<file path="config.mk">
export PLATFORM = asap7
export DESIGN_NAME = shared_port_arbiter_flat
export DESIGN_NICKNAME = d
export VERILOG_FILES = /design/src/rtl/shared_port_arbiter_if.sv /design/src/rtl/shared_port_arbiter.sv /design/src/flat_wrapper.sv
export SDC_FILE = /design/constraint.sdc
export NUM_CORES = 1
export LEC_CHECK = 0
export BUFFER_PORTS_ARGS = -buffer_cell BUFx4_ASAP7_75t_R
export CAP_MARGIN = 25
export CORE_MARGIN = 1
export CORE_UTILIZATION = 47
export CORNER = BC
export CTS_BUF_LIST = BUFx2_ASAP7_75t_R BUFx4_ASAP7_75t_R BUFx8_ASAP7_75t_R
export DETAILED_ROUTE_END_ITERATION = 8
export PLACE_DENSITY_LB_ADDON = 0.05
export SYNTH_ARGS = -nofsm -noshare
export SYNTH_HDL_FRONTEND = slang
export SYNTH_SLANG_ARGS = --single-unit
</file>
<file path="constraint.sdc">
# times in ps, capacitances in fF
create_clock -name clk -period 200 [get_ports clk]
set_input_delay 30 -clock clk [delete_from_list [all_inputs] [get_ports clk]]
set_output_delay 30 -clock clk [all_outputs]
set_load 5 [all_outputs]
</file>
<file path="src/rtl/shared_port_arbiter_if.sv">
// Bundle of the requester-side and shared-port signals of the arbiter.
// The arbiter connects through the master modport; the surrounding
// producers and the sink drive and observe through the slave modport.
interface shared_port_arbiter_if #(
    parameter int NUM_REQ = 4,
    parameter int DATA_W  = 8,
    parameter int SRC_W   = (NUM_REQ > 1) ? $clog2(NUM_REQ) : 1
);
    logic [NUM_REQ-1:0]        req_valid;
    logic [NUM_REQ-1:0]        req_last;
    logic [NUM_REQ*DATA_W-1:0] req_data;
    logic [NUM_REQ-1:0]        req_ready;
    logic                      m_valid;
    logic [DATA_W-1:0]         m_data;
    logic                      m_last;
    logic [SRC_W-1:0]          m_src;
    logic                      m_ready;
    logic [NUM_REQ-1:0]        grant_oh;
    logic                      busy;

    modport master (
        input  req_valid, req_last, req_data, m_ready,
        output req_ready, m_valid, m_data, m_last, m_src, grant_oh, busy
    );

    modport slave (
        output req_valid, req_last, req_data, m_ready,
        input  req_ready, m_valid, m_data, m_last, m_src, grant_oh, busy
    );
endinterface

</file>
<file path="src/rtl/shared_port_arbiter.sv">
// Burst-based round-robin arbiter sharing one valid/ready sink port among
// NUM_REQ producers. A grant lasts until the producer's last beat, a forced
// cap of MAX_BURST beats, or IDLE_TIMEOUT consecutive cycles with the
// granted producer's valid low. Every grant is followed by one IDLE cycle.
module shared_port_arbiter #(
    parameter int NUM_REQ      = 4,
    parameter int DATA_W       = 8,
    parameter int MAX_BURST    = 4,
    parameter int IDLE_TIMEOUT = 8,
    parameter int SRC_W        = (NUM_REQ > 1) ? $clog2(NUM_REQ) : 1
) (
    input  logic                 clk,
    input  logic                 rst_n,
    shared_port_arbiter_if.master bus
);
    // beat_cnt only has to reach MAX_BURST-1, so it can never wrap
    localparam int BCNT_W = $clog2(MAX_BURST) + 1;
    localparam int ICNT_W = $clog2(IDLE_TIMEOUT) + 1;

    typedef enum logic {IDLE, XFER} state_t;

    state_t             state, state_nxt;
    logic [NUM_REQ-1:0] grant_oh, grant_oh_nxt;
    logic [SRC_W-1:0]   src, src_nxt;
    logic [SRC_W-1:0]   last_ptr, last_ptr_nxt;
    logic [BCNT_W-1:0]  beat_cnt, beat_cnt_nxt;
    logic [ICNT_W-1:0]  idle_cnt, idle_cnt_nxt;

    logic               any_req;
    logic [SRC_W-1:0]   winner;
    int                 best;

    logic               g_valid;
    logic               g_last;
    logic [DATA_W-1:0]  g_data;
    logic               in_xfer;
    logic               beat_last;

    // Distance of requester idx from the highest-priority slot last_ptr+1,
    // so the nearest valid requester in rotating order has the smallest value.
    function automatic int rr_dist(input int idx, input int ptr);
        return (idx + NUM_REQ - 1 - ptr) % NUM_REQ;
    endfunction

    // Rotating-priority pick of the next winner among valid requesters
    always_comb begin
        any_req = 1'b0;
        winner  = '0;
        best    = NUM_REQ;
        for (int i = 0; i < NUM_REQ; i++) begin
            if (bus.req_valid[i] && (rr_dist(i, int'(last_ptr)) < best)) begin
                any_req = 1'b1;
                winner  = SRC_W'(i);
                best    = rr_dist(i, int'(last_ptr));
            end
        end
    end

    // Select the granted requester's signals; other requesters' data is never muxed through
    always_comb begin
        g_valid = 1'b0;
        g_last  = 1'b0;
        g_data  = '0;
        for (int i = 0; i < NUM_REQ; i++) begin
            if (int'(src) == i) begin
                g_valid = bus.req_valid[i];
                g_last  = bus.req_last[i];
                g_data  = bus.req_data[i*DATA_W +: DATA_W];
            end
        end
    end

    assign in_xfer   = (state == XFER);
    assign beat_last = g_valid && (g_last || (beat_cnt == BCNT_W'(MAX_BURST - 1)));

    assign bus.m_valid   = in_xfer && g_valid;
    assign bus.m_data    = in_xfer ? g_data : '0;
    assign bus.m_last    = in_xfer && beat_last;
    assign bus.req_ready = (in_xfer && bus.m_ready) ? grant_oh : '0;
    assign bus.m_src     = src;
    assign bus.grant_oh  = grant_oh;
    assign bus.busy      = in_xfer;

    // Next-state logic: arbitration in IDLE, burst/timeout tracking in XFER
    always_comb begin
        state_nxt    = state;
        grant_oh_nxt = grant_oh;
        src_nxt      = src;
        last_ptr_nxt = last_ptr;
        beat_cnt_nxt = beat_cnt;
        idle_cnt_nxt = idle_cnt;
        if (state == IDLE) begin
            if (any_req) begin
                state_nxt    = XFER;
                grant_oh_nxt = NUM_REQ'(1) << winner;
                src_nxt      = winner;
                last_ptr_nxt = winner;
                beat_cnt_nxt = '0;
                idle_cnt_nxt = '0;
            end
        end else if (bus.m_ready) begin
            // A stalled sink freezes everything, including the idle timer
            if (g_valid) begin
                idle_cnt_nxt = '0;
                if (beat_last) begin
                    state_nxt    = IDLE;
                    grant_oh_nxt = '0;
                end else begin
                    beat_cnt_nxt = beat_cnt + BCNT_W'(1);
                end
            end else if (idle_cnt == ICNT_W'(IDLE_TIMEOUT - 1)) begin
                state_nxt    = IDLE;
                grant_oh_nxt = '0;
            end else begin
                idle_cnt_nxt = idle_cnt + ICNT_W'(1);
            end
        end
    end

    // State register; last_ptr starts at the top index so requester 0 wins first
    always_ff @(posedge clk or negedge rst_n) begin
        if (!rst_n) begin
            state    <= IDLE;
            grant_oh <= '0;
            src      <= '0;
            last_ptr <= SRC_W'(NUM_REQ - 1);
            beat_cnt <= '0;
            idle_cnt <= '0;
        end else begin
            state    <= state_nxt;
            grant_oh <= grant_oh_nxt;
            src      <= src_nxt;
            last_ptr <= last_ptr_nxt;
            beat_cnt <= beat_cnt_nxt;
            idle_cnt <= idle_cnt_nxt;
        end
    end
endmodule
</file>
<file path="src/flat_wrapper.sv">
// flat-port wrapper written by rule: the top's interface ports become plain ports
module shared_port_arbiter_flat 
#(
    parameter int NUM_REQ      = 4,
    parameter int DATA_W       = 8,
    parameter int MAX_BURST    = 4,
    parameter int IDLE_TIMEOUT = 8,
    parameter int SRC_W        = (NUM_REQ > 1) ? $clog2(NUM_REQ) : 1
)
  (clk, rst_n, bus_req_valid, bus_req_last, bus_req_data, bus_m_ready, bus_req_ready, bus_m_valid, bus_m_data, bus_m_last, bus_m_src, bus_grant_oh, bus_busy);
  shared_port_arbiter_if #(.NUM_REQ(NUM_REQ), .DATA_W(DATA_W), .SRC_W(SRC_W)) bus_i ();
  input  logic clk;
  input  logic rst_n;
  input wire logic [$bits(bus_i.req_valid)-1:0] bus_req_valid;
  input wire logic [$bits(bus_i.req_last)-1:0] bus_req_last;
  input wire logic [$bits(bus_i.req_data)-1:0] bus_req_data;
  input wire logic [$bits(bus_i.m_ready)-1:0] bus_m_ready;
  output wire logic [$bits(bus_i.req_ready)-1:0] bus_req_ready;
  output wire logic [$bits(bus_i.m_valid)-1:0] bus_m_valid;
  output wire logic [$bits(bus_i.m_data)-1:0] bus_m_data;
  output wire logic [$bits(bus_i.m_last)-1:0] bus_m_last;
  output wire logic [$bits(bus_i.m_src)-1:0] bus_m_src;
  output wire logic [$bits(bus_i.grant_oh)-1:0] bus_grant_oh;
  output wire logic [$bits(bus_i.busy)-1:0] bus_busy;
  assign bus_i.req_valid = bus_req_valid;
  assign bus_i.req_last = bus_req_last;
  assign bus_i.req_data = bus_req_data;
  assign bus_i.m_ready = bus_m_ready;
  assign bus_req_ready = bus_i.req_ready;
  assign bus_m_valid = bus_i.m_valid;
  assign bus_m_data = bus_i.m_data;
  assign bus_m_last = bus_i.m_last;
  assign bus_m_src = bus_i.m_src;
  assign bus_grant_oh = bus_i.grant_oh;
  assign bus_busy = bus_i.busy;
  shared_port_arbiter #(.NUM_REQ(NUM_REQ), .DATA_W(DATA_W), .MAX_BURST(MAX_BURST), .IDLE_TIMEOUT(IDLE_TIMEOUT), .SRC_W(SRC_W)) u_core (.clk(clk), .rst_n(rst_n), .bus(bus_i));
endmodule
</file>
# [Yosys cells after proc, flatten, opt, wreduce, memory -nomap -nowiden]
# Cells that the tools add are included.
[op_classes] addsub=6 n_mul=0 div=0 magnitude_cmp=4 eq_ne=11 n_shift=1 n_mux=46 n_bitwise=5 n_reduce_logical=19
[op_table] operator="less-than comparator 3 x 32 -> 1 bit" count=3
[op_table] operator="two-way mux 32 bit" count=3
[op_table] operator="two-way mux 4 bit" count=12
[op_table] operator="two-way mux 8 bit" count=5
[op_table] operator="two-way mux 1 bit" count=19
[op_table] operator="two-way mux 3 bit" count=5
[op_table] operator="subtractor 3 x 2 -> 4 bit (first input constant)" count=3
[op_table] operator="!= test 3 bit (second input constant)" count=3
[op_table] operator="logical AND 1 bit" count=8
[op_table] operator="AND reduction 4 bit" count=2
[op_table] operator="OR reduction 2 bit" count=4
[op_table] operator="!= test 2 bit (second input constant)" count=3
[op_table] operator="adder 4 x 1 -> 4 bit (second input constant)" count=1
[op_table] operator="AND 1 bit" count=4
[op_table] operator="== test 2 bit (second input constant)" count=2
[op_table] operator="== test 4 x 3 -> 1 bit (second input constant)" count=1
[op_table] operator="less-than comparator 3 x 4 -> 1 bit (second input constant)" count=1
[op_table] operator="two-way mux 2 bit" count=2
[op_table] operator="<< shifter 1 x 2 -> 4 bit (first input constant)" count=1
[op_table] operator="adder 3 x 1 -> 3 bit (second input constant)" count=1
[op_table] operator="== test 3 x 2 -> 1 bit (second input constant)" count=1
[op_table] operator="AND reduction 3 bit" count=1
[op_table] operator="subtractor 2 x 2 -> 3 bit (first input constant)" count=1
[op_table] operator="== test 2 x 1 -> 1 bit (second input constant)" count=1
[op_table] operator="5 further kinds" count=5
[totals] reg_bits=16 latch_bits=0 ram_bits=0 romBits=0 inputBits=43 word_cells=98 mem_count=0

# [Depth between registers and ports, before layout]
# Gate-level depths: netlist of the first run.
[depth] word_depth=18 ltp_mapped=7

# [Least setup slack after synthesis of the first run]
# No wires, ideal clock.
[synth_path] path_kind="register to output" startpoint="reg u_core.src[0] (netlist: u_core.bus.m_src[0])" endpoint="out bus_m_data[6]" t_arrival_ps=164.2 required_time_ps=170.0 setup_slack_ps=5.8 path_stages_with_launch=7 n_path_buf=2 path_cell_list="DFFASRHQNx1 BUFx6f INVx1 BUFx3 AO21x1 OR2x2 OA211x2"
[synth_via] elab_chain_len=6 elab_cells_between_ends=9 cone_classes="eq/ne: 3; mux: 5; reduce/logical: 1"
[synth_lines] item="start: declaration" line="shared_port_arbiter.sv:24" source="logic [SRC_W-1:0] src, src_nxt;"
[synth_lines] item="start signal: assignment" line="shared_port_arbiter.sv:132" source="src <= src_nxt;"
[synth_lines] item="logical NOT 2 bit" line="shared_port_arbiter.sv:65" source="if (int'(src) == i) begin"
[synth_lines] item="two-way mux 8 bit (3 in a row)" line="shared_port_arbiter.sv:65"
[synth_lines] item="two-way mux 8 bit (*)" line="shared_port_arbiter.sv:65"
[synth_lines] item="two-way mux 8 bit (*)" line="shared_port_arbiter.sv:77" source="assign bus.m_data = in_xfer ? g_data : '0;"
[synth_lines] item="end: declaration" line="flat_wrapper.sv:20" source="output wire logic [$bits(bus_i.m_data)-1:0] bus_m_data;"
# Mark *: on every way between the ends. The rest lies on a longest branch, timed or not.

# [Worst setup path after layout of the first run]
[layout_path] startpoint="reg u_core.src[0] (netlist: u_core.bus.m_src[0])" endpoint="out bus_m_data[0]"
# The elaborated chain is that of the path after synthesis.

==> results of run 1 <==
==> cell usage after synthesis (all sizes together) (2+ instances only) <==
master | count | area [µm²]
NAND2 | 10 | 0.875
OR4 | 2 | 0.204
AO21 | 22 | 1.92
AO32 | 2 | 0.233
AND2 | 22 | 1.92
OR2 | 12 | 1.05
AND4 | 4 | 0.437
OA211 | 14 | 1.63
AOI21 | 3 | 0.350
BUF | 12 | 1.21
AND3 | 8 | 0.700
OA21 | 7 | 0.714
DFFASRHQN | 16 | 6.07
OAI21 | 10 | 1.17
OR3 | 12 | 1.08
NOR2 | 7 | 0.671
INV | 18 | 0.802
==> state kept, by name, indices dropped and copies added (netlist names) <==
name / count
u_core.bus.grant_oh: 4
u_core.idle_cnt: 4
u_core.beat_cnt: 3
u_core.bus.m_src: 2
u_core.last_ptr: 2
u_core.bus.busy: 1
==> worst reg2reg max path, delay by kind of cell (launching register included) <==
family | cells | stage delay [ps]
and+or+nand+nor | 4 | 60
DFF | 1 | 56
buffers and inverters | 3 | 47
AOI/OAI and AO/OA | 1 | 29
==> cell type report <==
class / count / area (µm²) / share of cell area (%)
tie cells: 16 / 0.700 / 2.14
multi-input cells: 141 / 14.2 / 43.3
flip-flops and latches: 16 / 6.07 / 18.5
clock buffers: 4 / 0.394 / 1.20
repair buffers: 85 / 9.13 / 27.9
well taps: 50 / 1.46 / 4.46
inverters: 18 / 0.816 / 2.50
==> through the flow <==
step | setup slack [ps] | hold slack, ps | area (µm²) | power [mW]
finish | -30.7 | 7.80 | 32.7 | 1.69
global route | -34.9 | 7.70 | 32.7 | 1.74
CTS | -27.6 | 8.56 | 32.3 | 1.66
detailed placement | 5.54 | 38.2 | 30.8 | 1.46
global placement | 6.82 | 37.8 | 30.8 | 1.46
floorplan | 5.82 | 4.21 | 22.7 | 1.15
==> what timing repair did <==
| action | in CTS | in global routing |
|---|---|---|
| hold endpoints to repair | 14 | 0 |
| hold buffers | 1 | 0 |
| gates cloned | 1 | 0 |
| endpoints found under the setup margin | 10 | 16 |
| pin swaps | 3 | 5 |
| setup buffers | 5 | 1 |
| resized for setup | 22 | 8 |
==> per-layer routing <==
layer,share of wire (%),routed length (µm),GRT usage [%],vias up
M7,0,0,0,-
M6,0,0,0,0
M5,7.9,43,3.74,0
M4,10,57,3.04,50
M3,46,253,17.0,137
M2,35,193,19.1,1100
M1,-,-,-,822
==> power by group <==
group	switching (mW)	internal (mW)	leakage (nW)	total [mW]
Combinational	0.626	0.731	18.4	1.36
Clock	0.0422	0.0428	0.283	0.0850
Sequential	0.0597	0.185	1.81	0.245
==> cells in the final DEF, fill, tap and decap left out, types with 3 or more instances in the layout <==
| cell type | Yosys | final |
|---|---|---|
| OR2x2 | 12 | 12 |
| INVx1 | 17 | 16 |
| BUFx6f | 4 | 16 |
| OA21x2 | 7 | 7 |
| BUFx2 | 5 | 4 |
| OR3x1 | 10 | 10 |
| AO21x1 | 22 | 22 |
| OAI21x1 | 10 | 10 |
| AND2x2 | 22 | 18 |
| NAND2x1 | 10 | 10 |
| AOI21x1 | 3 | 3 |
| OA211x2 | 14 | 14 |
| AND2x4 | 0 | 4 |
| BUFx4 | 0 | 53 |
| AND3x1 | 8 | 8 |
| NOR2x1 | 6 | 6 |
| TIEHIx1 | 1 | 16 |
| BUFx3 | 3 | 15 |
| DFFASRHQNx1 | 16 | 16 |
==> cells by family (layout without fill, tap and decap cells) <==
family	after synthesis	after routing	share of synthesized area [%]
simple gates	79	79	32.7
compound gates	62	62	30.4
buf+inv	30	107	9.13
flops	16	16	27.5
other cells	1	16	0.198
==> worst paths after layout <==
path	from	to	slack, ps	depth (start not counted)
worst max register to register	u_core.bus.m_src[0]	u_core.beat_cnt[0]	-4	8
worst min-delay path	rst_n	u_core.idle_cnt[0]	8	2
worst max-delay path	u_core.bus.m_src[0]	bus_m_data[0]	-31	6
min in group clk	bus_m_ready	u_core.bus.busy	23	3
max in group asynchronous	rst_n	u_core.last_ptr[0]	165	2
worst min register to register	u_core.beat_cnt[2]	u_core.beat_cnt[2]	38	1
==> impl_metrics.tcl, run 1 <==
set metrics [dict create \
    status "complete, but fails checks" \
    violations "negative setup slack" \
    syn2layout_area_growth_pct 48.4 \
    num_antenna_cells 0 \
    numCtsBuffers 3 \
    grt_pass1_vias 1955 \
    grt_usage_pct 8.80 \
    grt_pass1_wl_um 882 \
    ys_seq_area_share_pct 27.5 \
    grt-ovfl-total 0 \
    clock_sinks 16 \
    critPathTopFamily "flip-flops" \
    vdd_drop_max_mv 9.43 \
    drc 0 \
    postRouteAntennaNets 0 \
    io-pin-count 64 \
    clock_latency_ps 33 \
    die_area_um2 78.3 \
    first_pass_iters 3 \
    grt_max_degree 18 \
    path_common_cell "BUFx6f" \
    port_buffers 63 \
    final_util_pct 71.2 \
    rsz0062_at_grt "yes" \
    die_w_um 8.85 \
    leakage_nw 20.5 \
    via_count 2109 \
    instances_no_fill 330 \
    fillers 280 \
    synthArstFlopShare_pct 100 \
    period_needed_ps 231 \
    fmax_ghz 4.33 \
    netlist-cell-type-count 30 \
    power_density_nw_per_um2 51600 \
    setup_ws_ps -30.7 \
    rows 25 \
    die_h_um 8.85 \
    final_layout_size_suffix_gt1_share_pct 54.6 \
    clock_skew_ps 2.44 \
    coreArea_um2 45.9 \
    cp_slowest_cell "DFFASRHQNx1" \
    required_ps 170 \
    clk_pin_slew_ps 24 \
    start_util_pct 48.0 \
    drv_cap 0 \
    setup_viol 13 \
    drv_slew 0 \
    drt_iter0_markers 35 \
    path_class "flop to primary output" \
    cts_root_buf "BUFx2" \
    cts_tree "done" \
    slowest_delay_ps 57 \
    wl_per_cell_um 1.66 \
    hold_viol_final 0 \
    critical_path.cell_chain "BUFx6f > AND2x2 > AO21x1 > OR2x2 > OA211x2 > BUFx6f" \
    period_share_pct 115 \
    timing.critical_path.from_type "flop" \
    nNetsFinal 324 \
    synth.cell_area_um2 22.0 \
    htreeDepth 1 \
    cp-end-kind "primary output" \
    placed_cells 318 \
    synth_ff_type "DFFASRHQNx1" \
    synth_cells 188 \
    arrival_ps 201 \
    slew_headroom_pct 76.4 \
    crit_buf_inv 2 \
    place_congestion 0.519 \
    fin_setup_tns_ps -289 \
    yosysWarnings 1 \
    wirelength_um 547 \
    synth.avg_cell_area_um2 0.117 \
    max_slew.worst_pin.slew_ps 75.4 \
    crit_fanout 7 \
    hold_path_class "input port to asynchronous set/reset pin" \
    clk_path_buf_depth 2 \
    ys_ff_latch 16 \
    dp_hpwl_um 434 \
    viasPerCell 6.39 \
]
No activity file was read; power rests on OpenSTA's default activity.
==> run 2: changes to the inputs <==
--- a/config.mk
+++ b/config.mk
@@ -7,7 +7,7 @@
 export LEC_CHECK = 0
 export BUFFER_PORTS_ARGS = -buffer_cell BUFx4_ASAP7_75t_R
 export CAP_MARGIN = 25
-export CORE_MARGIN = 1
+export CORE_MARGIN = 0.75
 export CORE_UTILIZATION = 47
 export CORNER = BC
 export CTS_BUF_LIST = BUFx2_ASAP7_75t_R BUFx4_ASAP7_75t_R BUFx8_ASAP7_75t_R
==> constraint.sdc (replaced) <==
# times in ps, capacitances in fF
create_clock -name clk -period 200 [get_ports clk]
set_input_delay 30 -clock clk [delete_from_list [all_inputs] [get_ports clk]]
set_output_delay 30 -clock clk [all_outputs]
set_load 0.5 [all_outputs]
==> impl_metrics.tcl, run 2 (same netlist as run 1, synthesis figures left out) <==
set metrics [dict create \
    largest_registers "u_core.bus.grant_oh: 4 flops, u_core.idle_cnt: 4 flops, u_core.beat_cnt: 3 flops" \
    syn2layout_area_growth_pct 48.6 \
    cp-end-kind "primary output" \
    arrival_ps 200 \
    rsz0062_at_grt "yes" \
    grt-ovfl-total 0 \
    via_count 2108 \
    place_area_um2 30.6 \
    die_w_um 8.35 \
    rows 25 \
    num_antenna_cells 0 \
    crit_fanout 8 \
    ff_latch_area_um2 6.07 \
    switchingPower_uw 559 \
    setup_viol 11 \
    clock_latency_ps 33 \
    grt_max_degree 17 \
    hold_path_class "input port to asynchronous set/reset pin" \
    wirelength_um 554 \
    cts_root_buf "BUFx2" \
    power_mw 1.48 \
    dp_hpwl_um 429 \
    final_util_pct 71.3 \
    start_util_pct 48.0 \
    die_area_um2 69.7 \
    stdcell_area_um2 32.8 \
    slew_headroom_pct 85.6 \
    grt_usage_pct 9.87 \
    final_common_cell "BUFx4" \
    final_layout_size_suffix_gt1_share_pct 55.7 \
    grt_pass1_vias 2008 \
    timing.critical_path.from_type "flop" \
    combinationalPowerShare_pct 78.0 \
    vdd_drop_max_mv 8.92 \
    leakage_nw 20.5 \
    wl_m3_um 249 \
    port_buffers 63 \
    m2_length_um 201 \
    multi_input_area_um2 14.3 \
    coreArea_um2 45.9 \
    nNetsFinal 326 \
    drt_iter0_markers 25 \
    wl_per_cell_um 1.67 \
    p_clk_share_pct 5.7 \
    period_share_pct 115 \
    clk_pin_slew_ps 24 \
    drc 0 \
    pwr-share-seq_pct 16.3 \
    instances_no_fill 332 \
    die_h_um 8.35 \
    first_pass_iters 2 \
    place_congestion 0.550 \
    clock_sinks 16 \
    max_slew.worst_pin.slew_ps 46.2 \
    drv_slew 0 \
    fillers 262 \
    violations "negative setup slack" \
    status "complete, but fails checks" \
    clk_path_buf_depth 2 \
    setup_ws_ps -29.6 \
    cts_tree "done" \
    placed_cells 317 \
    power_density_nw_per_um2 45200 \
    clock_skew_ps 2.79 \
    viasPerCell 6.35 \
    path_class "flop to primary output" \
    switching_share_pct 37.7 \
    htreeDepth 1 \
    fmax_ghz 4.35 \
    final_cell_mix "BUFx4 (57), AO21x1 (22), AND2x2 (17)" \
    required_ps 170 \
    hold_viol_final 0 \
    drv_cap 0 \
    io-pin-count 64 \
    postRouteAntennaNets 0 \
    wl_m4_um 64 \
    period_needed_ps 230 \
    power.internal_uw 922 \
    numCtsBuffers 3 \
    grt_pass1_wl_um 876 \
]
==> run 2: changes by cell type in the layout (fill, tap and decap cells not counted), sizes merged <==
cell	change
BUF	+2
==> run 2: timing repair <==
item / in CTS / in global routing
endpoints found under the hold margin: 14 / 0
pin swaps: 12 / 8
hold buffers: 1 / 0
endpoints found under the setup margin: 12 / 17
resized for setup: 21 / 4
setup buffers: 7 / 5
==> run 2: final cells by class <==
type / instances / share of cell area (%)
clock buffer: 4 / 1.20
multi-input combinational: 141 / 43.6
sequential: 16 / 18.5
tap: 50 / 4.45
timing repair buffer: 87 / 27.6
tie: 16 / 2.14
inverter: 18 / 2.54
==> run 2: critical path: stages, from the launching register on <==
cell and delay, ps:
DFFASRHQNx1 48, BUFx3 19, BUFx6f 15, AND2x4 14, AO21x1 15, OR2x2 16, OA211x2 25, BUFx4f 13
==> run 2: path summary, 6_finish.rpt <==
check / slack (ps) / startpoint / to / cells after the start
worst min register to register: 39 / u_core.beat_cnt[2] / u_core.beat_cnt[2] / 1
min in group clk: 23 / bus_m_ready / u_core.bus.busy / 3
worst max register to register: -4 / u_core.bus.m_src[0] / u_core.bus.grant_oh[2] / 9
worst max-delay path: -30 / u_core.bus.m_src[0] / bus_m_data[0] / 7
max in group asynchronous: 164 / rst_n / u_core.last_ptr[1] / 2
worst min-delay path: 8 / rst_n / u_core.idle_cnt[1] / 2
==> run 2: routing by layer <==
metal / part of all wire [%] / vias to the layer above / GRT usage [%]
M7: 0 / - / 0
M6: 0 / 0 / 0
M5: 6.9 / 0 / 3.25
M4: 12 / 41 / 3.15
M3: 45 / 150 / 19.4
M2: 36 / 1091 / 22.3
M1: - / 826 / -
==> run 2: stage by stage <==
step | setup TNS [ps] | setup slack (ps) | hold WS [ps]
after CTS | -266 | -30.3 | 8.98
after global placement | 0 | 8.89 | 37.8
after floorplan | 0 | 15.2 | 4.21
final | -260 | -29.6 | 7.86
after detailed placement | 0 | 7.84 | 38.2
after global routing | -325 | -34.8 | 7.68
==> run 2: power by group through the flow <==
stage                     Combinational [mW]  Clock, mW  Sequential (mW)
after floorplan                        0.743          0            0.236
after global placement                  1.02          0            0.245
after detailed placement                1.02          0            0.246
after CTS                               1.13     0.0853            0.242
after global routing                    1.20     0.0885            0.245
final                                   1.15     0.0848            0.242
==> run 3: changes to the inputs <==
--- a/config.mk
+++ b/config.mk
@@ -12,7 +12,9 @@
 export CORNER = BC
 export CTS_BUF_LIST = BUFx2_ASAP7_75t_R BUFx4_ASAP7_75t_R BUFx8_ASAP7_75t_R
 export DETAILED_ROUTE_END_ITERATION = 8
+export GPL_TIMING_DRIVEN = 0
 export PLACE_DENSITY_LB_ADDON = 0.05
+export SETUP_SLACK_MARGIN = 40.0
 export SYNTH_ARGS = -nofsm -noshare
 export SYNTH_HDL_FRONTEND = slang
 export SYNTH_SLANG_ARGS = --single-unit
==> constraint.sdc (replaced) <==
# times in ps, capacitances in fF
create_clock -name clk -period 300 [get_ports clk]
set_input_delay 45 -clock clk [delete_from_list [all_inputs] [get_ports clk]]
set_output_delay 45 -clock clk [all_outputs]
set_load 0.5 [all_outputs]
==> impl_metrics.tcl, run 3 (same netlist as run 1, synthesis figures left out) <==
set metrics [dict create \
    place_congestion 0.546 \
    vdd_drop_max_mv 4.90 \
    numCtsBuffers 3 \
    final_common_cell "BUFx4" \
    viasPerCell 6.35 \
    rows 25 \
    hold_viol_final 0 \
    coreArea_um2 45.9 \
    wl_m3_um 250 \
    slowest_delay_ps 45 \
    drv_cap 0 \
    power_density_nw_per_um2 30100 \
    grt-ovfl-total 0 \
    timing.critical_path.from_type "flop" \
    wl_m4_um 58 \
    cts_tree "done" \
    grt_max_degree 17 \
    io-pin-count 64 \
    leakage_nw 20.0 \
    wirelength_um 549 \
    dp_hpwl_um 414 \
    clk_path_buf_depth 2 \
    postRouteAntennaNets 0 \
    crit_fanout 4 \
    m2_length_um 198 \
    arrival_ps 209 \
    port_buffers 62 \
    setup_viol 0 \
    fin_setup_tns_ps 0 \
    first_pass_iters 3 \
    clock_latency_ps 33 \
    via_count 2096 \
    max_slew.worst_pin.slew_ps 46.4 \
    drv_slew 0 \
    rsz0062_at_grt "no" \
    syn2layout_area_growth_pct 46.6 \
    nNetsFinal 324 \
    grt_pass1_vias 1952 \
    die_w_um 8.35 \
    slew_headroom_pct 85.5 \
    num_antenna_cells 0 \
    path_class "flop to primary output" \
    required_ps 255 \
    drc 0 \
    path_common_cell "BUFx6f" \
    critical_path.cell_chain "BUFx6f > BUFx12f > BUFx6f > AND2x2 > AO21x1 > OR2x2 > OA211x2 > BUFx4" \
    clk_pin_slew_ps 23 \
    period_needed_ps 254 \
    largest_registers "u_core.bus.grant_oh: 4 flops, u_core.idle_cnt: 4 flops, u_core.beat_cnt: 3 flops" \
    setup_ws_ps 46.1 \
    hold_path_class "input port to asynchronous set/reset pin" \
    fmax_ghz 3.94 \
    start_util_pct 48.0 \
    post-place-ws_ps 76.2 \
    htreeDepth 1 \
    period_share_pct 84.6 \
    drt_iter0_markers 35 \
    wl_per_cell_um 1.66 \
    cts_root_buf "BUFx2" \
    status "finished clean" \
    clock_sinks 16 \
    grt_pass1_wl_um 857 \
    final_layout_size_suffix_gt1_share_pct 55.0 \
    final_cell_mix "BUFx4 (64), AO21x1 (22), AND2x2 (21)" \
    cp-end-kind "primary output" \
    die_h_um 8.35 \
    clock_skew_ps 2.22 \
    grt_usage_pct 9.74 \
    cp_slowest_cell "DFFASRHQNx1" \
    die_area_um2 69.7 \
]
[run 3: metrics by stage]
step / hold WS, ps / instance area [µm²] / util, % / power [mW] / std cells
finish: 10.8 / 32.3 / 70.4 / 0.973 / 330
global route: 11.1 / 32.3 / 70.4 / 1.01 / 330
CTS: 11.5 / 31.1 / 67.7 / 0.905 / 320
detailed placement: 37.9 / 30.5 / 66.4 / 0.838 / 315
global placement: 37.8 / 30.5 / 66.4 / 0.837 / 315
floorplan: 19.2 / 22.7 / - / 0.652 / 203
[run 3: final timing paths]
path | from | endpoint | slack [ps] | cells after the start
setup / recovery | u_core.bus.m_src[0] | bus_m_data[4] | 46 | 8
min in group clk | bus_m_ready | u_core.bus.busy | 38 | 3
hold / removal | rst_n | u_core.idle_cnt[3] | 11 | 1
hold reg to reg | u_core.beat_cnt[2] | u_core.beat_cnt[2] | 38 | 1
max in group asynchronous | rst_n | u_core.last_ptr[1] | 261 | 1
setup reg to reg | u_core.bus.m_src[0] | u_core.beat_cnt[1] | 99 | 8
[run 3: cell type report]
cell class                 count  area (µm²)
buffer                        12        1.52
clock buffer                   4       0.394
fill                         271        13.6
inverter                      18       0.831
multi-input combinational    141        14.0
sequential                    16        6.07
tap                           50        1.46
tie                           16       0.700
timing repair buffer          73        7.38
[run 3: timing repair]
action,4_1_cts,5_1_grt
pin swaps,0,2
endpoints found under the setup margin,1,8
resized for setup,1,6
cloned,0,2
setup buffers,1,8
hold buffers,0,0
[run 3: per-layer routing]
metal | track usage [%] | vias to the layer above | part of all wire (%)
M5 | 4.14 | 0 | 7.5
M7 | 0 | - | 0
M3 | 18.3 | 130 | 46
M4 | 3.33 | 43 | 11
M2 | 21.9 | 1101 | 36
M6 | 0 | 0 | 0
M1 | - | 822 | -
[run 3: worst max-delay path, delay by kind of cell, from the launching register on]
| kind | cells | cell delay, ps |
|---|---|---|
| and+or+nand+nor | 2 | 29 |
| DFF | 1 | 45 |
| AOI/OAI and AO/OA | 2 | 39 |
| buffers and inverters | 4 | 61 |
[run 3: power by group]
| part | switching (mW) | internal (mW) |
|---|---|---|
| clock | 0.0283 | 0.0285 |
| sequential | 0.0363 | 0.124 |
| combinational | 0.300 | 0.457 |
| total | 0.364 | 0.609 |
